===== config.mk =====
export PLATFORM = asap7
export DESIGN_NAME = serial_add
export DESIGN_NICKNAME = d
export VERILOG_FILES = /design/src/rtl/serial_add.sv
export SDC_FILE = /design/constraint.sdc
export NUM_CORES = 1
export LEC_CHECK = 0
export BUFFER_PORTS_ARGS = -buffer_cell BUFx2_ASAP7_75t_R
export CAP_MARGIN = 20
export CORE_ASPECT_RATIO = 0.8
export CORE_MARGIN = 1
export CORE_UTILIZATION = 56
export CORNER = WC
export DETAILED_ROUTE_END_ITERATION = 8
export PLACE_DENSITY_LB_ADDON = 0.15
export REMOVE_ABC_BUFFERS = 1
export SLEW_MARGIN = 20
export SYNTH_ARGS = -nofsm -noshare
export SYNTH_HDL_FRONTEND = slang
export SYNTH_SLANG_ARGS = --single-unit

===== constraint.sdc =====
# times in ps, capacitances in fF
create_clock -name clk -period 418 [get_ports clk]
set_input_delay 83.6 -clock clk [delete_from_list [all_inputs] [get_ports clk]]
set_output_delay 83.6 -clock clk [all_outputs]
set_load 0.5 [all_outputs]

===== src/rtl/serial_add.sv =====
// rtl/serial_add.sv - multi-cycle add/subtract unit summing BITS_PER_CYCLE bits per clock
module serial_add #(
    parameter int WIDTH          = 8,
    parameter int BITS_PER_CYCLE = 1
) (
    input  logic             clk,
    input  logic             rst_n,
    input  logic             start,
    input  logic [WIDTH-1:0] a,
    input  logic [WIDTH-1:0] b,
    input  logic             cin,
    input  logic             sub,
    output logic             busy,
    output logic             done,
    output logic [WIDTH-1:0] sum,
    output logic             cout,
    output logic             overflow
);

    localparam int BPC    = BITS_PER_CYCLE;
    localparam int CYCLES = WIDTH / BPC;
    localparam int CNT_W  = (CYCLES > 1) ? $clog2(CYCLES) : 1;

    generate
        if (WIDTH < 2 || BPC < 1 || (WIDTH % BPC) != 0) begin : g_bad_params
            $error("serial_add: WIDTH must be >= 2 and a multiple of BITS_PER_CYCLE");
        end
    endgenerate

    typedef enum logic [1:0] {
        S_IDLE = 2'd0,
        S_RUN  = 2'd1,
        S_DONE = 2'd2
    } state_t;

    state_t           state;
    state_t           state_nxt;
    logic             accept;
    logic             last;

    // Operands shift right by one slice per RUN cycle, so the active slice
    // is always the low BPC bits; the result shifts in from the top and is
    // fully aligned after the final slice.
    logic [WIDTH-1:0] opa;
    logic [WIDTH-1:0] opb;
    logic [WIDTH-1:0] sum_r;
    logic             carry;
    logic [CNT_W-1:0] count;
    logic             cout_r;
    logic             ovf_r;

    logic [BPC-1:0]   slice_a;
    logic [BPC-1:0]   slice_b;
    logic [BPC-1:0]   slice_s;
    logic             slice_c;
    logic             c_into_msb;

    assign last     = (count == CNT_W'(CYCLES - 1));
    assign busy     = (state == S_RUN);
    assign done     = (state == S_DONE);
    assign sum      = sum_r;
    assign cout     = cout_r;
    assign overflow = ovf_r;

    // Ripple slice: adds the current operand slice plus the inter-cycle carry.
    // The carry into the top bit of the slice is recovered from that bit's
    // sum and inputs, which gives the carry into the MSB on the final slice.
    always_comb begin
        slice_a              = opa[BPC-1:0];
        slice_b              = opb[BPC-1:0];
        {slice_c, slice_s}   = {1'b0, slice_a} + {1'b0, slice_b} + {{BPC{1'b0}}, carry};
        c_into_msb           = slice_s[BPC-1] ^ slice_a[BPC-1] ^ slice_b[BPC-1];
    end

    // State register; reset overrides any start on the same edge.
    always_ff @(posedge clk) begin
        if (!rst_n) begin
            state <= S_IDLE;
        end else begin
            state <= state_nxt;
        end
    end

    // Next-state logic; start is only honoured in IDLE or DONE.
    always_comb begin
        state_nxt = state;
        accept    = 1'b0;
        case (state)
            S_IDLE: begin
                if (start) begin
                    accept    = 1'b1;
                    state_nxt = S_RUN;
                end
            end
            S_RUN: begin
                if (last) begin
                    state_nxt = S_DONE;
                end
            end
            S_DONE: begin
                if (start) begin
                    accept    = 1'b1;
                    state_nxt = S_RUN;
                end else begin
                    state_nxt = S_IDLE;
                end
            end
            default: state_nxt = S_IDLE;
        endcase
    end

    // Datapath: capture on accept, one slice per RUN cycle, flags on the last slice.
    // Subtraction is a + ~b + ~borrow, so carry-out reads as "no borrow".
    always_ff @(posedge clk) begin
        if (!rst_n) begin
            opa    <= '0;
            opb    <= '0;
            sum_r  <= '0;
            carry  <= 1'b0;
            count  <= '0;
            cout_r <= 1'b0;
            ovf_r  <= 1'b0;
        end else if (accept) begin
            opa   <= a;
            opb   <= sub ? ~b : b;
            carry <= sub ? ~cin : cin;
            count <= '0;
        end else if (state == S_RUN) begin
            opa   <= opa >> BPC;
            opb   <= opb >> BPC;
            sum_r <= (sum_r >> BPC) | (WIDTH'(slice_s) << (WIDTH - BPC));
            carry <= slice_c;
            if (last) begin
                count  <= '0;
                cout_r <= slice_c;
                ovf_r  <= slice_c ^ c_into_msb;
            end else begin
                count <= count + CNT_W'(1);
            end
        end
    end

endmodule

## Word level (Yosys, flattened, before mapping)

Index checks and enable logic that the tools add are counted.

| operators by class | value |
|---|---|
| add/subtract/negate cells | 3 |
| muxes and demuxes | 15 |
| eq/ne operators | 5 |
| reductions and logical operators | 7 |
| bitwise gates (word level) | 8 |

Operators with widths:

| operator | count |
|---|---|
| 2-to-1 mux 8 bit | 5 |
| inverter 8 bit | 1 |
| OR 7 x 8 -> 8 bit | 1 |
| 2-to-1 mux 1 bit | 6 |
| case mux 2 bit (3 select lines) | 1 |
| 2-to-1 mux 2 bit | 2 |
| AND reduction 2 bit | 2 |
| OR reduction 2 bit | 2 |
| adder 3 x 1 -> 3 bit (second input constant) | 1 |
| equality test 3 bit (second input constant) | 1 |
| 2-to-1 mux 3 bit | 1 |
| inverter 1 bit | 3 |
| AND reduction 3 bit | 1 |
| bitwise XOR 1 bit | 3 |
| adder 1 x 1 -> 2 bit | 1 |
| adder 2 x 1 -> 2 bit | 1 |
| equality test 2 x 1 -> 1 bit (second input constant) | 1 |
| equality test 2 bit (second input constant) | 1 |
| logical NOT 2 bit | 1 |
| inequality test 2 x 1 -> 1 bit (second input constant) | 1 |
| inequality test 2 bit (second input constant) | 1 |
| nonzero test 2 bit | 1 |

| word-level totals | value |
|---|---|
| input bits | 21 |
| register bits after elaboration | 32 |
| word-level logic and storage cells | 46 |
| output and inout port bits | 12 |

## Logic depth before layout (Yosys ltp)

Gate-level depths: netlist of the first run.

| depth | value |
|---|---|
| depth in word-level cells | 5 |
| depth in mapped cells | 7 |
| gate-level depth less buffers | 5 |

## Worst setup path before layout of the first run

Ideal clock, no wire load.

| timing path | value |
|---|---|
| kind | reg-to-reg |
| start point | register carry |
| end point | register ovf_r, in the netlist overflow |
| required time | 410.1 ps |
| setup slack | 50.0 ps |
| library setup time | 7.9 ps |
| arrival | 360.1 ps |
| path buffers | 1 |
| period minus slack after synthesis | 368.0 ps |
| cell stages (with the launch flop) | 7 |
| cells stage by stage | DFFHQNx1 -> INVx1 -> FAx1 -> XOR2x2 -> OR5x1 -> OA211x2 -> BUFx6f |

| on the way | value |
|---|---|
| longest elaborated chain between the ends | 4 |

Ends and longest elaborated chain:

| element | RTL line | source |
|---|---|---|
| start, declared | 47 | `logic carry;` |
| start signal, assigned | 126 | `carry <= sub ? ~cin : cin;` |
| start signal, assigned | 132 | `carry <= slice_c;` |
| adder 2 x 1 -> 2 bit * | 71 | `{slice_c, slice_s} = {1'b0, slice_a} + {1'b0, slice_b} + {{BPC{1'b0}}, carry};` |
| bitwise XOR 1 bit (2 in series) | 72 | `c_into_msb = slice_s[BPC-1] ^ slice_a[BPC-1] ^ slice_b[BPC-1];` |
| bitwise XOR 1 bit * | 136 | `ovf_r <= slice_c ^ c_into_msb;` |
| end signal, assigned | 136 |  |
| end, declared | 50 | `logic ovf_r;` |

Mark *: on every way between the ends. The rest lies on a longest branch, timed or not.
A chain may end at the register's enable or synchronous reset.

## Worst setup path after layout of the first run

| timing path | value |
|---|---|
| start point | register state[0] |
| end point | output port busy |

| on the way | value |
|---|---|
| longest elaborated chain between the ends | 1 |

Ends and longest elaborated chain:

| element | RTL line | source |
|---|---|---|
| start, declared | 36 | `state_t state;` |
| start signal, assigned | 80 | `state <= state_nxt;` |
| equality test 2 x 1 -> 1 bit | 59 | `assign busy = (state == S_RUN);` |
| end, declared | 13 | `output logic busy,` |

Every way passes these cells.

==> results.yml, run 1 <==
timing:
  tightest_slew_ps: 120
  post-route-period-util_pct: 95.1
  report.final.slew_viol_count: 0
  min_period_ps: 397
  grt_setup_unrepaired: "false"
  hold_viol: 0
  whs_ps: 60.1
  fmaxAchievable_mhz: 2520
  setup_viol: 0
  tns_ps: 0
  relSlewSlack_pct: 62.6
  clock_skew_ps: 6.38
route:
  first_iter_violations: 28
  dr_wl_m4_um: 42
  dr.pass1.iters: 3
  routed-wl-m3_um: 176
  postRouteAntennaNets: 0
  drc: 0
  routedWlPerCell_um: 1.57
  num_vias: 1736
  wl_m2_um: 157
  viasPerCell: 6.83
  drt-total-wl_um: 398
yosys:
  synth_area_per_cell_um2: 0.132
  ys_types: 29
  synth-xor-area-share_pct: 6.20
  synthCells: 196
  syn_area_um2: 25.9
  synth-seq-area-share_pct: 36.1
  synth_comb_area_leader: "compound AO/OA/AOI/OAI gates"
  ys.flop_type: "DFFHQNx1"
  synth_fa_ha_area_share_pct: 0.790
  synthArstFlopShare_pct: 0
  synth-simple-area-share_pct: 11.2
  yosys_warnings: 1
  synth-seq-cells: 32
  synth_compound_area_share_pct: 27.8
clock_network:
  cts-root-buf: "BUFx2"
  cts_tree: "built"
  cts_hold_buf: 0
  clkLatencyLatePin_ps: 75
  numClockSinks: 32
  h-tree-depth: 2
  clkTransAtPathRegs_ps: 46
  clock_path_buffers: 2
  numCtsBuffers: 5
place:
  io_buffers: 32
  post-dp-hpwl_um: 277
  gpl.final_weighted_congestion: 0.491
  dp_cells: 242
  placedInstanceArea_um2: 26.4
worst_setup_path:
  cpPeakStageDelay_ps: 102
  startpoint_type: "flip-flop"
  crit_path_cell_trace: "INVx4 -> NAND2x2 -> INVx1 -> BUFx2"
  worstSetupEndpointType: "output pin"
  critPathKind: "flip-flop to output pin"
  cp_num_buf_inv: 3
  cp.arrival_ps: 314
  crit_slowest_cell: "DFFHQNx1"
  critical_path.max_fanout: 29
  required_ps: 334
  crit_family: "flip-flops"
finish:
  drive_gt1_share_pct: 45.7
  instances_no_fill: 254
  fill_cells: 246
  antenna_cells: 0
  layout_common_cells: "44 x BUFx2, 31 x DFFHQNx1, 29 x INVx1"
  fin_nets: 231
  area_growth_pct: 5.87
  layout_commonest_cell: "BUFx2"
  design_area_um2: 27.4
pwr:
  power_leakage_uw: 0.309
  p_per_area_nw_per_um2: 5720
  vdd_drop_max_mv: 1.90
floorplanning:
  die_area_um2: 77.5
  dieWidth_um: 9.60
  die_h_um: 8.08
  initial_core_util_pct: 57.6
  core_um2: 44.9
  rows: 22
  ios: 33
global_route:
  grt.total_usage_pct: 6.68
  grt_pass1_vias: 1574
  grt_max_degree: 30
  overflow: 0
  grt_first_pass_wirelength_um: 662
hold_path:
  min_path_type: "input pin to flip-flop"
job:
  timing.max_cap.violations: 0
status:
  status: "finished, final reports clean"
[cell usage after synthesis (2+ instances only)]
master	count	area, um^2
XNOR2x2	7	1.12
BUFx3	12	1.05
OA211x2	15	1.75
AO32x1	15	1.75
INVx1	29	1.27
DFFHQNx1	32	9.33
AO21x1	16	1.40
XOR2x2	3	0.481
AND2x2	10	0.875
BUFx6f	5	0.729
BUFx2	12	0.875
NAND2x2	2	0.292
AOI211x1	7	1.22
AND4x1	2	0.204
OR3x1	7	0.612
OA21x2	6	0.612
AND3x1	3	0.262
OR5x1	2	0.233
[worst register-to-register path: stages (launching register included)]
cell	delay, ps
DFFHQNx1	98
INVx1	27
FAx1	54
XOR2x2	53
OR5x1	71
OA211x2	55
[per-layer routing]
metal  vias up  global-route usage, %  part of all wire [%]
M2         910                   15.1                    39
M1         683                      -                     -
M3         118                   11.6                    44
M7           -                      0                     0
M6           0                      0                     0
M5           0                   3.18                   5.3
M4          25                   3.21                    11
[stage by stage]
step           total power (uW)  worst slack (ps)  utilization (%)
5_1_grt                     161              6.54             60.9
3_5_place_dp                119              40.1             58.8
4_1_cts                     156              1.85             60.3
3_3_place_gp                119              42.2             58.8
2_1_floorplan               111              18.2                -
6_report                    156              20.5             60.9
[logic make-up after synthesis]
kind of cell | count (synthesis)
compound gates | 61
flops | 32
xor+xnor | 10
buf+inv | 63
fa+ha+maj | 1
simple gates | 29
[final cells by class]
type,count,area (um^2),area share (%)
sequential,32,9.35,34.2
tap,44,1.28,4.69
clock buffer,8,0.627,2.29
inverter,31,1.44,5.27
multi-input combinational,101,11.9,43.4
timing repair buffer,38,2.78,10.2
[repair_timing]
action | in CTS | in global routing
endpoints found under the setup margin | 2 | 2
setup buffers | 0 | 4
pin swaps | 0 | 1
resized for setup | 2 | 1
[where the power goes]
group	switching, uW	leakage (uW)	internal [uW]	total [uW]
clock	23.0	0.00849	16.5	39.5
sequential	2.50	0.0876	78.8	81.4
combinational	15.5	0.213	19.7	35.4
[flip-flops by register name, indices dropped and copies added (netlist names)]
register and flops:
cout 1, count 3, opb 8, state 2
overflow 1, carry 1, opa 8, sum 8
[worst paths after layout]
path	startpoint	to	slack, ps	depth (start not counted)
hold reg to reg	opb[5]	opb[5]	84	1
hold / removal	a[6]	opa[6]	60	3
setup reg to reg	carry	overflow	59	5
setup / recovery	state[0]	busy	21	4
Note: power is estimated with default switching activity, not from simulation.
==> inputs of run 2 (changes only) <==
--- a/config.mk
+++ b/config.mk
@@ -5,14 +5,14 @@
 export SDC_FILE = /design/constraint.sdc
 export NUM_CORES = 1
 export LEC_CHECK = 0
-export BUFFER_PORTS_ARGS = -buffer_cell BUFx2_ASAP7_75t_R
+export BUFFER_PORTS_ARGS = -buffer_cell BUFx4_ASAP7_75t_R
 export CAP_MARGIN = 20
 export CORE_ASPECT_RATIO = 0.8
 export CORE_MARGIN = 1
 export CORE_UTILIZATION = 56
 export CORNER = WC
 export DETAILED_ROUTE_END_ITERATION = 8
-export PLACE_DENSITY_LB_ADDON = 0.15
+export PLACE_DENSITY = 0.83
 export REMOVE_ABC_BUFFERS = 1
 export SLEW_MARGIN = 20
 export SYNTH_ARGS = -nofsm -noshare
==> run 2 against run 1 <==
First-iteration DRC count is 57% higher; hold slack better by 3.9 ps; sequential share of layout area is 1.0 points lower; final cell count is 0.79% lower; critical path depth stayed put; total power is 2.5% higher; clock skew is 0.30 ps higher; design area is 3.1% higher; register-to-register slack hardly changed; critical endpoint unchanged.
==> results.yml, run 2 (synthesized netlist as in run 1, its figures left out) <==
floorplanning:
  ios: 33
  rows: 22
  die_area_um2: 77.5
  initial_core_util_pct: 57.6
  dieWidth_um: 9.60
  core_um2: 44.9
  die_h_um: 8.08
clock_network:
  h-tree-depth: 2
  clock_path_buffers: 2
  clkLatencyLatePin_ps: 77
  numCtsBuffers: 5
  cts-root-buf: "BUFx2"
  cts_tree: "built"
  numClockSinks: 32
  clkTransAtPathRegs_ps: 48
timing:
  relSlewSlack_pct: 65.4
  tightest_slew_ps: 111
  report.final.slew_viol_count: 0
  setup_viol: 0
  finalWorstSetupSlack_ps: 13.6
  tns_ps: 0
  grt_setup_unrepaired: "true"
  hold_viol: 0
  fmaxAchievable_mhz: 2470
  clock_skew_ps: 6.68
  post-route-period-util_pct: 96.7
  min_period_ps: 404
route:
  drc: 0
  drt-total-wl_um: 391
  num_vias: 1688
  viasPerCell: 6.70
  dr.pass1.iters: 3
  postRouteAntennaNets: 0
  first_iter_violations: 44
  routedWlPerCell_um: 1.55
global_route:
  grt_first_pass_wirelength_um: 694
  grt_pass1_vias: 1611
  grt_max_degree: 30
  overflow: 0
  grt.total_usage_pct: 7.02
worst_setup_path:
  startpoint_type: "flip-flop"
  critPathKind: "flip-flop to output pin"
  required_ps: 334
  cp.arrival_ps: 321
  worstSetupEndpointType: "output pin"
  critical_path.max_fanout: 29
finish:
  antenna_cells: 0
  drive_gt1_share_pct: 45.2
  area_growth_pct: 9.19
  layout_commonest_cell: "BUFx4"
  design_area_um2: 28.2
  fin_nets: 229
  layout_common_cells: "32 x BUFx4, 31 x DFFHQNx1, 29 x INVx1"
pwr:
  power_leakage_uw: 0.342
  p_per_area_nw_per_um2: 5680
  vdd_drop_max_mv: 2.02
place:
  dp_slack_ps: 40.5
  io_buffers: 32
  placedInstanceArea_um2: 27.5
  gpl.final_weighted_congestion: 0.467
  post-dp-hpwl_um: 280
status:
  status: "finished, final reports clean"
hold_path:
  min_path_type: "input pin to flip-flop"
job:
  timing.max_cap.violations: 0
[run 2: path summary, 6_finish.rpt]
kind	slack, ps	end	cells past startpoint	from
setup / recovery	14	busy	4	state[0]
hold / removal	64	opa[7]	2	rst_n
setup reg to reg	59	overflow	5	carry
hold reg to reg	83	opb[5]	1	opb[5]
[run 2: worst max-delay path, cell delays in order, from the launching register on]
cell and delay (ps):
DFFHQNx1 107, INVx4 48, NAND2x2 29, INVx1 16
BUFx4 39
[run 2: per-layer routing]
metal  wire [um]  up-vias  share of wire, %  global-route usage, %
M5            16        0               4.1                   2.63
M6             0        0                 0                      0
M2           156      881                40                   16.6
M3           174      108                45                   11.8
M7             0        -                 0                      0
M1             -      679                 -                      -
M4            44       20                11                   3.97
[run 2: where the power goes]
part	internal, uW	switching (uW)	total (uW)
Sequential	78.8	2.54	81.4
Clock	17.1	24.4	41.5
Combinational	21.9	15.2	37.4
Total	118	42.2	160
[run 2: final cells by class]
| cell class | count | area, um^2 |
|---|---|---|
| Fill cell | 249 | 16.7 |
| Sequential cell | 32 | 9.35 |
| Tap cell | 44 | 1.28 |
| Inverter | 31 | 1.44 |
| Clock buffer | 7 | 0.598 |
| Clock inverter | 1 | 0.0729 |
| Multi-Input combinational cell | 101 | 11.9 |
| Timing Repair Buffer | 36 | 3.60 |
[run 2: per-stage QoR]
step	total power, uW	utilization (%)	hold slack, ps	std cells
after floorplan	111	-	81.2	164
after global routing	165	62.9	59.2	252
final	160	62.9	63.9	252
after detailed placement	122	61.2	83.8	244
after global placement	121	61.2	84.5	244
after CTS	161	62.8	61.1	252
[run 2: repair_timing]
item / in CTS / in global routing
resized for setup: 1 / 2
hold buffers: 0 / 0
setup buffers: 0 / 0
hold endpoints to repair: 0 / 0
setup endpoints to repair: 1 / 1
==> inputs of run 3 (changes only) <==
--- a/config.mk
+++ b/config.mk
@@ -12,7 +12,8 @@
 export CORE_UTILIZATION = 56
 export CORNER = WC
 export DETAILED_ROUTE_END_ITERATION = 8
-export PLACE_DENSITY = 0.83
+export GPL_ROUTABILITY_DRIVEN = 0
+export PLACE_DENSITY = 0.76
 export REMOVE_ABC_BUFFERS = 1
 export SLEW_MARGIN = 20
 export SYNTH_ARGS = -nofsm -noshare
==> run 3 against run 2 <==
Clock power down 5.1%; wire length rose by 5.4%; final cell count increased by 2.4%; total power fell by 0.46%; largest power group unchanged; core utilization up 0.84 points; highest routed layer unchanged; hold slack gained 3.8 ps.
==> results.yml, run 3 (synthesized netlist as in run 1, its figures left out) <==
worst_setup_path:
  required_ps: 334
  cpPeakStageDelay_ps: 110
  crit_family: "flip-flops"
  critical_path.max_fanout: 8
  startpoint_type: "flip-flop"
  cp_num_buf_inv: 2
  cp.arrival_ps: 316
  worstSetupEndpointType: "output pin"
  crit_slowest_cell: "DFFHQNx1"
  critPathKind: "flip-flop to output pin"
  crit_path_cell_trace: "BUFx2 -> AND2x2 -> BUFx4"
timing:
  min_period_ps: 400
  report.final.slew_viol_count: 0
  setup_viol: 0
  post-route-period-util_pct: 95.7
  tns_ps: 0
  finalWorstSetupSlack_ps: 18.2
  grt_setup_unrepaired: "false"
  hold_viol: 0
  fmaxAchievable_mhz: 2500
  clock_skew_ps: 6.40
  tightest_slew_ps: 115
  relSlewSlack_pct: 64.2
pwr:
  vdd_drop_max_mv: 2.15
  comb_power_share_pct: 24.2
  p_seq_share_pct: 51.1
  switching_share_pct: 25.9
  p_switching_uw: 41.3
  power.internal_uw: 118
  p_per_area_nw_per_um2: 5580
  power_leakage_uw: 0.347
  clock_power_share_pct: 24.7
finish:
  antenna_cells: 0
  fin_nets: 235
  layout_common_cells: "32 x BUFx4, 31 x DFFHQNx1, 29 x INVx1"
  drive_gt1_share_pct: 46.7
  instances_no_fill: 258
  area_growth_pct: 10.7
  layout_commonest_cell: "BUFx4"
clock_network:
  cts-root-buf: "BUFx2"
  clkLatencyLatePin_ps: 76
  clock_path_buffers: 2
  cts_tree: "built"
  h-tree-depth: 2
  numCtsBuffers: 5
  numClockSinks: 32
  cts_hold_buf: 0
  clkTransAtPathRegs_ps: 45
global_route:
  grt_max_degree: 25
  grt_pass1_vias: 1673
  grt.total_usage_pct: 7.11
  overflow: 0
  grt_first_pass_wirelength_um: 709
route:
  viasPerCell: 6.78
  postRouteAntennaNets: 0
  num_vias: 1748
  drc: 0
  routed-wl-m3_um: 191
  dr_wl_m4_um: 47
  wl_m2_um: 157
  top_layer_used: "M5"
  drt-total-wl_um: 412
  dr.pass1.iters: 4
  routedWlPerCell_um: 1.60
  first_iter_violations: 38
place:
  dp_slack_ps: 64.3
  io_buffers: 32
  dp_cells: 244
  post-dp-hpwl_um: 302
floorplanning:
  ios: 33
  die_area_um2: 77.5
  dieWidth_um: 9.60
  die_h_um: 8.08
  core_um2: 44.9
  rows: 22
  initial_core_util_pct: 57.6
status:
  status: "finished, final reports clean"
job:
  timing.max_cap.violations: 0
hold_path:
  min_path_type: "input pin to flip-flop"
-- run 3: layout make-up --
class / count / area [um^2]
flip-flops and latches: 32 / 9.35
inverters: 31 / 1.44
clock buffers: 8 / 0.627
fillers: 242 / 16.3
well taps: 44 / 1.28
repair inverters: 1 / 0.0583
repair buffers: 41 / 3.97
multi-input cells: 101 / 11.9
-- run 3: repair_timing --
item                       4_1_cts  5_1_grt
cloned                           0        1
setup endpoints to repair        2        1
setup buffers                    1        4
pin swaps                        0        1
gates resized for setup          1        1
-- run 3: stage by stage --
stage | hold WS, ps | util [%] | instance area [um^2] | total power, uW
floorplan | 81.2 | - | 22.6 | 111
global placement | 84.2 | 61.3 | 27.5 | 121
detailed placement | 84.9 | 61.3 | 27.5 | 122
CTS | 64.9 | 62.9 | 28.2 | 159
global route | 61.8 | 63.7 | 28.6 | 164
finish | 67.7 | 63.7 | 28.6 | 160
-- run 3: final timing paths --
| check | from | endpoint | slack [ps] | cells after the start |
|---|---|---|---|---|
| min reg2reg | opb[0] | opb[0] | 85 | 1 |
| max | state[0] | done | 18 | 3 |
| min | rst_n | opa[7] | 68 | 2 |
| max reg2reg | carry | overflow | 56 | 5 |
-- run 3: metal layers --
layer | GRT usage, % | up-vias
M3 | 13.3 | 122
M4 | 3.64 | 21
M2 | 15.7 | 914
M7 | 0 | -
M5 | 2.36 | 0
M1 | - | 691
M6 | 0 | 0
-- run 3: power groups by stage --
stage          registers (uW)  clock network [uW]  logic, uW
2_1_floorplan            84.8                   0       25.8
3_3_place_gp             84.3                   0       37.1
3_5_place_dp             84.4                   0       37.7
4_1_cts                  81.5                39.7       37.8
5_1_grt                  81.8                41.8       40.8
6_report                 81.5                39.4       38.7
